==> src/rtl/led_pkg.sv <==
// Shared state encoding and default WS2812 timing, in clocks at 50 MHz.
package led_pkg;

  typedef enum logic [1:0] {
    LATCH = 2'd0,
    IDLE  = 2'd1,
    HIGH  = 2'd2,
    LOW   = 2'd3
  } led_state_e;

  localparam int LED_T0H  = 20;
  localparam int LED_T1H  = 40;
  localparam int LED_TBIT = 63;
  localparam int LED_TRST = 2600;
  localparam int LED_BITS = 24;

  function automatic int led_max(input int a, input int b);
    return (a > b) ? a : b;
  endfunction

endpackage

==> src/rtl/led_bit_timer.sv <==
// Phase counter: counts clocks since the last load and flags the last clock of a phase.
module led_bit_timer #(
  parameter int CW = 12
) (
  input  logic          csi_MCLK_clk,
  input  logic          rsi_MRST_reset_n,
  input  logic          load,
  input  logic [CW-1:0] limit,
  output logic [CW-1:0] count,
  output logic          tc
);

  logic [CW-1:0] count_reg;

  // Holds at the terminal value instead of wrapping if no load arrives.
  always_ff @(posedge csi_MCLK_clk or negedge rsi_MRST_reset_n) begin
    if (!rsi_MRST_reset_n) begin
      count_reg <= '0;
    end else if (load) begin
      count_reg <= '0;
    end else if (!tc) begin
      count_reg <= count_reg + CW'(1);
    end
  end

  assign count = count_reg;
  assign tc    = (count_reg == limit - CW'(1));

endmodule

==> src/rtl/led_ws2812_sink.sv <==
// Avalon-ST pixel sink driving a WS2812 chain; pixels arriving in the last clock of a frame chain seamlessly.
module led_ws2812_sink
  import led_pkg::*;
#(
  parameter int T0H  = LED_T0H,
  parameter int T1H  = LED_T1H,
  parameter int TBIT = LED_TBIT,
  parameter int TRST = LED_TRST
) (
  input  logic        csi_MCLK_clk,
  input  logic        rsi_MRST_reset_n,
  input  logic [23:0] asi_LEDS_data,
  input  logic        asi_LEDS_valid,
  output logic        asi_LEDS_ready,
  output logic        coe_LED_dout
);

  localparam int            CW       = $clog2(led_max(TBIT, TRST) + 1);
  localparam logic [CW-1:0] HI0_LEN  = CW'(T0H);
  localparam logic [CW-1:0] HI1_LEN  = CW'(T1H);
  localparam logic [CW-1:0] LO0_LEN  = CW'(TBIT - T0H);
  localparam logic [CW-1:0] LO1_LEN  = CW'(TBIT - T1H);
  localparam logic [CW-1:0] RST_LEN  = CW'(TRST);
  localparam logic [4:0]    LAST_BIT = 5'(LED_BITS - 1);

  led_state_e    state_reg, state_next;
  logic [23:0]   shift_reg, shift_next;
  logic [4:0]    bit_idx_reg, bit_idx_next;
  logic          dout_reg, dout_next;
  logic          ready_reg, ready_next;
  logic          timer_load, timer_tc, accept;
  logic [CW-1:0] timer_count, timer_limit, count_next, low_len;
  logic [23:0]   grb;

  assign accept  = asi_LEDS_valid && ready_reg;
  assign grb     = {asi_LEDS_data[15:8], asi_LEDS_data[23:16], asi_LEDS_data[7:0]};
  assign low_len = shift_reg[23] ? LO1_LEN : LO0_LEN;

  always_comb begin
    case (state_reg)
      HIGH:    timer_limit = shift_reg[23] ? HI1_LEN : HI0_LEN;
      LOW:     timer_limit = low_len;
      default: timer_limit = RST_LEN;
    endcase
  end

  led_bit_timer #(.CW(CW)) u_timer (
    .csi_MCLK_clk     (csi_MCLK_clk),
    .rsi_MRST_reset_n (rsi_MRST_reset_n),
    .load             (timer_load),
    .limit            (timer_limit),
    .count            (timer_count),
    .tc               (timer_tc)
  );

  always_comb begin
    state_next   = state_reg;
    shift_next   = shift_reg;
    bit_idx_next = bit_idx_reg;
    timer_load   = 1'b0;
    case (state_reg)
      LATCH: begin
        if (timer_tc) begin
          state_next = IDLE;
          timer_load = 1'b1;
        end
      end
      IDLE: begin
        if (accept) begin
          state_next   = HIGH;
          shift_next   = grb;
          bit_idx_next = '0;
          timer_load   = 1'b1;
        end
      end
      HIGH: begin
        if (timer_tc) begin
          state_next = LOW;
          timer_load = 1'b1;
        end
      end
      LOW: begin
        if (timer_tc) begin
          timer_load = 1'b1;
          if (bit_idx_reg != LAST_BIT) begin
            state_next   = HIGH;
            shift_next   = {shift_reg[22:0], 1'b0};
            bit_idx_next = bit_idx_reg + 5'd1;
          end else if (accept) begin
            state_next   = HIGH;
            shift_next   = grb;
            bit_idx_next = '0;
          end else begin
            state_next = LATCH;
          end
        end
      end
      default: begin
        state_next = LATCH;
        timer_load = 1'b1;
      end
    endcase

    // Outputs are registered, so they are derived from where the FSM will be next clock.
    count_next = timer_load ? '0 : (timer_tc ? timer_count : timer_count + CW'(1));
    dout_next  = (state_next == HIGH);
    ready_next = (state_next == IDLE) ||
                 ((state_next == LOW) && (bit_idx_next == LAST_BIT) &&
                  (count_next == low_len - CW'(1)));
  end

  always_ff @(posedge csi_MCLK_clk or negedge rsi_MRST_reset_n) begin
    if (!rsi_MRST_reset_n) begin
      state_reg   <= LATCH;
      shift_reg   <= '0;
      bit_idx_reg <= '0;
      dout_reg    <= 1'b0;
      ready_reg   <= 1'b0;
    end else begin
      state_reg   <= state_next;
      shift_reg   <= shift_next;
      bit_idx_reg <= bit_idx_next;
      dout_reg    <= dout_next;
      ready_reg   <= ready_next;
    end
  end

  assign asi_LEDS_ready = ready_reg;
  assign coe_LED_dout   = dout_reg;

endmodule

==> config.mk <==
export PLATFORM = ihp-sg13g2
export DESIGN_NAME = led_ws2812_sink
export DESIGN_NICKNAME = d
export VERILOG_FILES = /design/src/rtl/led_pkg.sv /design/src/rtl/led_bit_timer.sv /design/src/rtl/led_ws2812_sink.sv
export SDC_FILE = /design/constraint.sdc
export NUM_CORES = 1
export LEC_CHECK = 0
export ABC_AREA = 1
export BUFFER_PORTS_ARGS = -buffer_cell sg13g2_buf_1
export CORE_AREA = 18 18 127 151
export DETAILED_ROUTE_END_ITERATION = 12
export DIE_AREA = 0 0 145 169
export REMOVE_ABC_BUFFERS = 1
export SLEW_MARGIN = 0
export SYNTH_ARGS = -nofsm -noshare
export SYNTH_HDL_FRONTEND = slang
export SYNTH_SLANG_ARGS = --single-unit
==> constraint.sdc <==
create_clock -name csi_MCLK_clk -period 2.25 [get_ports csi_MCLK_clk]
set_clock_uncertainty 0.2 [all_clocks]
set_input_delay 0.1125 -clock csi_MCLK_clk [delete_from_list [all_inputs] [get_ports csi_MCLK_clk]]
set_output_delay 0.1125 -clock csi_MCLK_clk [all_outputs]
set_load 0.02 [all_outputs]
==> results of run 1 <==
-- final cells by class --
class                           count  area, um2
Sequential cell                    45       2200
Clock buffer                        9        131
Timing Repair Buffer               84        855
Fill cell                         881       8280
Multi-Input combinational cell    250       2160
Inverter                           52        290
Clock inverter                      3       16.3
-- synth_stat cells, drive strengths merged --
cell type  instances  area (um2)
buf               14         183
inv               52         290
nor2b              5        45.4
xnor2              6        87.1
nor2              37         279
nor3               4        43.5
nand4              5        54.4
a22oi              1        10.8
nand3b             1        12.7
xor2               3        43.5
dfrbpq            45        2200
nand2b             2        18.1
nand2             76         570
a21oi              7        63.5
nand3             49         445
o21ai             54         490
-- stage by stage --
stage               area [um2]  instances  power, mW  utilization  TNS (ns)
CTS                       5660        443       1.38        0.406         0
global route              5660        443       1.41        0.406         0
finish                    5660        443       1.37        0.406         0
floorplan                 4660        347       1.01            -    -17.33
global placement          5100        406       1.03        0.366         0
detailed placement        5100        406       1.03        0.366         0
-- worst min-delay path, stage by stage --
cell     delay (ns)
buf_1          0.05
nand2_1        0.06
nor2_1         0.09
nand4_1        0.07
o21ai_1        0.04
-- kinds of logic after synthesis --
logic type / Yosys count
AO/OA/AOI/OAI: 62
AND/OR/NAND/NOR: 179
XOR/XNOR: 9
buffers and inverters: 66
flip-flops: 45
-- power by group --
group / internal, mW / switching (mW) / total, mW
sequential: 0.999 / 0 / 0.999
clock: 0.151 / 0.173 / 0.324
combinational: 0.0314 / 0.0175 / 0.0490
-- metal layers --
layer   share of wire  global-route usage  wire length, um
Metal5              0                   0                0
Metal4          0.031             0.00324              265
Metal3           0.41              0.0745             3510
Metal2           0.56               0.131             4730
-- path summary, 6_finish.rpt --
path | startpoint | endpoint | slack, ns | cells past startpoint
worst max-delay path | state_reg[1] | asi_LEDS_ready | 0.29 | 14
worst min-delay path | asi_LEDS_valid | shift_reg[0] | 0.03 | 5
worst max register to register | state_reg[1] | asi_LEDS_ready | 0.29 | 14
worst min register to register | shift_reg[19] | shift_reg[19] | 0.11 | 2
max in group asynchronous | rsi_MRST_reset_n | shift_reg[10] | 1.04 | 4
min in group asynchronous | rsi_MRST_reset_n | shift_reg[8] | 0.29 | 2
==> impl_metrics.py, run 1 <==
metrics = {
    "run_status": {
        "status": "completed",
    },
    "setup_path": {
        "worstPathCellList": "buf_1, nand3_1, nand2_2, nand2_2, nor2_2, nand3_1, buf_1, nand2_1, nand2_1, nand3_1, nand3_1, nor2_1, nand2_1, nand2_1",
        "cp.arrival_ns": 1.87,
        "cp-end-kind": "flop",
        "critical-path-slowest-cell": "dfrbpq_1",
        "critPathBufInv": 2,
        "critical_path_class": "reg2reg",
        "critical_path.max_stage_delay_ns": 0.21,
        "cp-start-kind": "flop",
        "crit_required_ns": 2.17,
        "critPathMaxFanout": 8,
        "crit_family": "simple AND/OR/NAND/NOR gates",
    },
    "sta": {
        "finalCritPeriodShare": 0.870,
        "hold_viol": 0,
        "relSlewSlack": 0.888,
        "timing_worst_slew_pin_value_ns": 0.281,
        "finalSetupViolCount": 0,
        "post-route-min-period_ns": 1.96,
        "max_freq_mhz": 511,
        "timing.hold.ws_ns": 0.0282,
        "drv_fanout": 0,
        "slew_violations": 0,
        "rsz0062_at_grt": "false",
        "fin_ws_ns": 0.293,
    },
    "routing": {
        "drt_iter0_markers": 101,
        "routed_wl_um": 8500,
        "firstDrtPassIters": 4,
        "wl_per_cell_um": 19.2,
        "vias": 2466,
        "drc": 0,
        "postRouteAntennaNets": 0,
        "vias_per_cell": 5.57,
    },
    "min_path": {
        "min_path_type": "in2reg",
    },
    "synth": {
        "synthesis.area_mm2": 0.00484,
        "syn_area_per_cell_um2": 13.4,
        "synth_comb_area_leader": "simple AND/OR/NAND/NOR gates",
        "synthSimpleGateAreaFrac": 0.303,
        "synthDistinctLibCells": 24,
        "yosys_warnings": 1,
        "synthCells": 361,
        "synthMuxAreaShare": 0,
        "ys_seq_area_frac": 0.455,
        "ys_seq_elements": 45,
        "synth_compound_area_frac": 0.117,
        "synthXorXnorAreaFrac": 0.0270,
    },
    "cts": {
        "clock_path_buffers": 2,
        "cts-resized-gates": 0,
        "htreeDepth": 3,
        "clk_latency_ns": 0.23,
        "postCtsSetupBuffers": 0,
        "numCtsBuffers": 9,
        "cts_root_buf": "buf_4",
        "cts_tree": "built",
        "cts_hold_buf": 25,
        "cts_sinks": 45,
        "clk_pin_slew_ns": 0.04,
    },
    "grt": {
        "grt_pass1_wl_um": 14400,
        "grt_start_max_net_pins": 9,
        "overflow": 0,
        "track_usage": 0.0502,
        "antenna_found_initial": 0,
        "grt_pass1_vias": 2539,
    },
    "die": {
        "core_area_mm2": 0.0139,
        "ioPinCount": 29,
        "floorplan.initialDensity": 0.347,
        "die_area_mm2": 0.0245,
        "die_x_um": 145,
        "nWellTaps": 0,
        "die_height_um": 169,
        "rows": 34,
    },
    "final_layout": {
        "drive_above_1_share": 0.0497,
        "diodes": 0,
        "synthToLayoutAreaGrowth_pct": 16.9,
        "nNetsFinal": 469,
        "layout_commonest_cell": "nand2_1",
        "largest_register_ffs": 24,
        "layout_common_cells": "nand2_1 (71), buf_1 (57), o21ai_1 (54)",
    },
    "run": {
        "cap_viol_max_count": 0,
    },
    "placement": {
        "gp_congestion": 0.507,
        "portBuffers": 28,
        "post-place-ws_ns": 0.315,
        "hpwlAfterDp_um": 6620,
    },
    "power_and_ir_drop": {
        "ir_drop_mv": 5.39,
        "power_density_mw_per_mm2": 242,
        "leakagePower_nw": 544,
    },
}
(Power assumes the default switching activity.)
==> run 2, diff against run 1 <==
Settings changed: HOLD_SLACK_MARGIN set to 0.06.
==> impl_metrics.py, run 2 (synthesis gave the netlist of run 1 again) <==
metrics = {
    "run_status": {
        "status": "completed",
    },
    "cts": {
        "cts_root_buf": "buf_4",
        "cts-resized-gates": 0,
        "cts_sinks": 45,
        "numCtsBuffers": 9,
        "cts_tree": "built",
        "clock_path_buffers": 2,
        "postCtsSetupBuffers": 0,
        "htreeDepth": 3,
        "clk_pin_slew_ns": 0.04,
        "clk_latency_ns": 0.23,
    },
    "setup_path": {
        "reg2reg_slack_ns": 0.27,
        "reg2reg_to": "shift_reg[0]",
        "cp.arrival_ns": 1.89,
        "critical_path.max_stage_delay_ns": 0.42,
        "rr_startpoint": "state_reg[1]",
        "cp_common_cell": "nand2_2",
        "critical-path-slowest-cell": "dlygate4sd3_1",
        "cp-start-kind": "flop",
        "rr_worst_depth": 11,
        "critical_path_class": "reg2reg",
        "cp-end-kind": "flop",
        "critPathMaxFanout": 8,
        "crit_required_ns": 2.16,
        "worstPathCellList": "buf_1, nand3_1, nand2_2, nand2_2, nor2_2, nand3_1, buf_1, nand2_2, nand4_1, dlygate4sd3_1, o21ai_1",
    },
    "sta": {
        "rsz0062_at_grt": "false",
        "finalCritPeriodShare": 0.881,
        "max_freq_mhz": 505,
        "hold_viol": 0,
        "slew_violations": 0,
        "drv_fanout": 0,
        "finalSetupViolCount": 0,
        "timing_worst_slew_pin_value_ns": 0.280,
        "post-route-min-period_ns": 1.98,
        "relSlewSlack": 0.888,
        "timing.hold.ws_ns": 0.108,
        "fin_ws_ns": 0.268,
    },
    "grt": {
        "antenna_found_initial": 0,
        "overflow": 0,
        "grt_start_max_net_pins": 9,
        "grt_pass1_vias": 2542,
        "track_usage": 0.0501,
        "grt_pass1_wl_um": 14500,
    },
    "final_layout": {
        "synthToLayoutAreaGrowth_pct": 17.6,
        "layout_commonest_cell": "nand2_1",
        "diodes": 0,
        "final_cells": 445,
        "largest_register_ffs": 24,
        "drive_above_1_share": 0.0494,
        "layout_common_cells": "nand2_1 (71), buf_1 (57), o21ai_1 (54)",
        "nNetsFinal": 471,
    },
    "routing": {
        "drt_iter0_markers": 95,
        "wl_per_cell_um": 19.2,
        "firstDrtPassIters": 4,
        "postRouteAntennaNets": 0,
        "metal2_length_um": 4770,
        "routed_wl_um": 8540,
        "drc": 0,
        "vias_per_cell": 5.54,
        "wl_metal3_um": 3500,
        "vias": 2464,
        "wl_metal4_um": 278,
    },
    "power_and_ir_drop": {
        "power_density_mw_per_mm2": 241,
        "clock_power_share": 0.236,
        "p_switching_mw": 0.190,
        "p_comb_frac": 0.036,
        "p_int_mw": 1.18,
        "ir_drop_mv": 5.39,
        "leakagePower_nw": 543,
        "sw_frac_of_total": 0.139,
        "pwr-share-seq": 0.727,
    },
    "placement": {
        "gp_congestion": 0.507,
        "dpl.cell_count": 406,
        "hpwlAfterDp_um": 6620,
        "post-place-ws_ns": 0.315,
        "portBuffers": 28,
    },
    "die": {
        "nWellTaps": 0,
        "floorplan.initialDensity": 0.347,
        "die_area_mm2": 0.0245,
        "core_area_mm2": 0.0139,
        "die_x_um": 145,
        "die_height_um": 169,
        "rows": 34,
        "ioPinCount": 29,
    },
    "min_path": {
        "min_path_type": "reg2reg",
        "min-delay-start": "shift_reg[19]",
        "holdPathEnd": "shift_reg[19]",
        "hold_depth": 2,
    },
    "run": {
        "cap_viol_max_count": 0,
    },
}
run 2: worst max-delay path by stage:
| stage | end | slack (ns) | start |
|---|---|---|---|
| after floorplan | shift_reg[10] | -0.73 | state_reg[1] |
| after global placement | asi_LEDS_ready | 0.36 | state_reg[1] |
| after detailed placement | asi_LEDS_ready | 0.31 | state_reg[1] |
| after CTS | shift_reg[0] | 0.28 | state_reg[1] |
| after global routing | asi_LEDS_ready | 0.09 | state_reg[1] |
| final | shift_reg[0] | 0.27 | state_reg[1] |
run 2: power by group through the flow:
| stage | Clock [mW] | Combinational (mW) | Sequential (mW) |
|---|---|---|---|
| after detailed placement | 0 | 0.0225 | 1.01 |
| after global placement | 0 | 0.0221 | 1.01 |
| after global routing | 0.362 | 0.0545 | 0.997 |
| after CTS | 0.333 | 0.0497 | 0.998 |
| final | 0.324 | 0.0500 | 0.999 |
| after floorplan | 0 | 0.0000296 | 1.01 |
run 2: timing repair:
item	4_1_cts	5_1_grt
setup endpoints to repair	0	0
hold buffers	27	0
endpoints found under the hold margin	29	0
run 2: layout make-up:
cell class	count	area, um2
fill	877	8250
sequential	45	2200
multi-input combinational	250	2160
timing repair buffer	86	887
inverter	52	290
clock buffer	9	131
clock inverter	3	16.3
run 2: critical path, delay by kind of cell (launching register included):
family	cells	cell delay (ns)
AND/OR/NAND/NOR	7	0.67
AO/OA/AOI/OAI	1	0.04
flip-flops	1	0.21
buffers and inverters	3	0.74
run 2: per-layer routing:
| metal | track usage | vias up | part of all wire |
|---|---|---|---|
| Metal1 | - | 1369 | - |
| Metal2 | 0.131 | 1053 | 0.56 |
| Metal3 | 0.0743 | 42 | 0.41 |
| Metal4 | 0.00324 | 0 | 0.033 |
| Metal5 | 0 | - | 0 |
run 2: per-stage QoR:
step	TNS, ns	util	cell area [um2]	power, mW
2_1_floorplan	-17.33	-	4660	1.01
3_3_place_gp	0	0.366	5100	1.03
3_5_place_dp	0	0.366	5100	1.03
4_1_cts	0	0.408	5690	1.38
5_1_grt	0	0.408	5690	1.41
6_report	0	0.408	5690	1.37
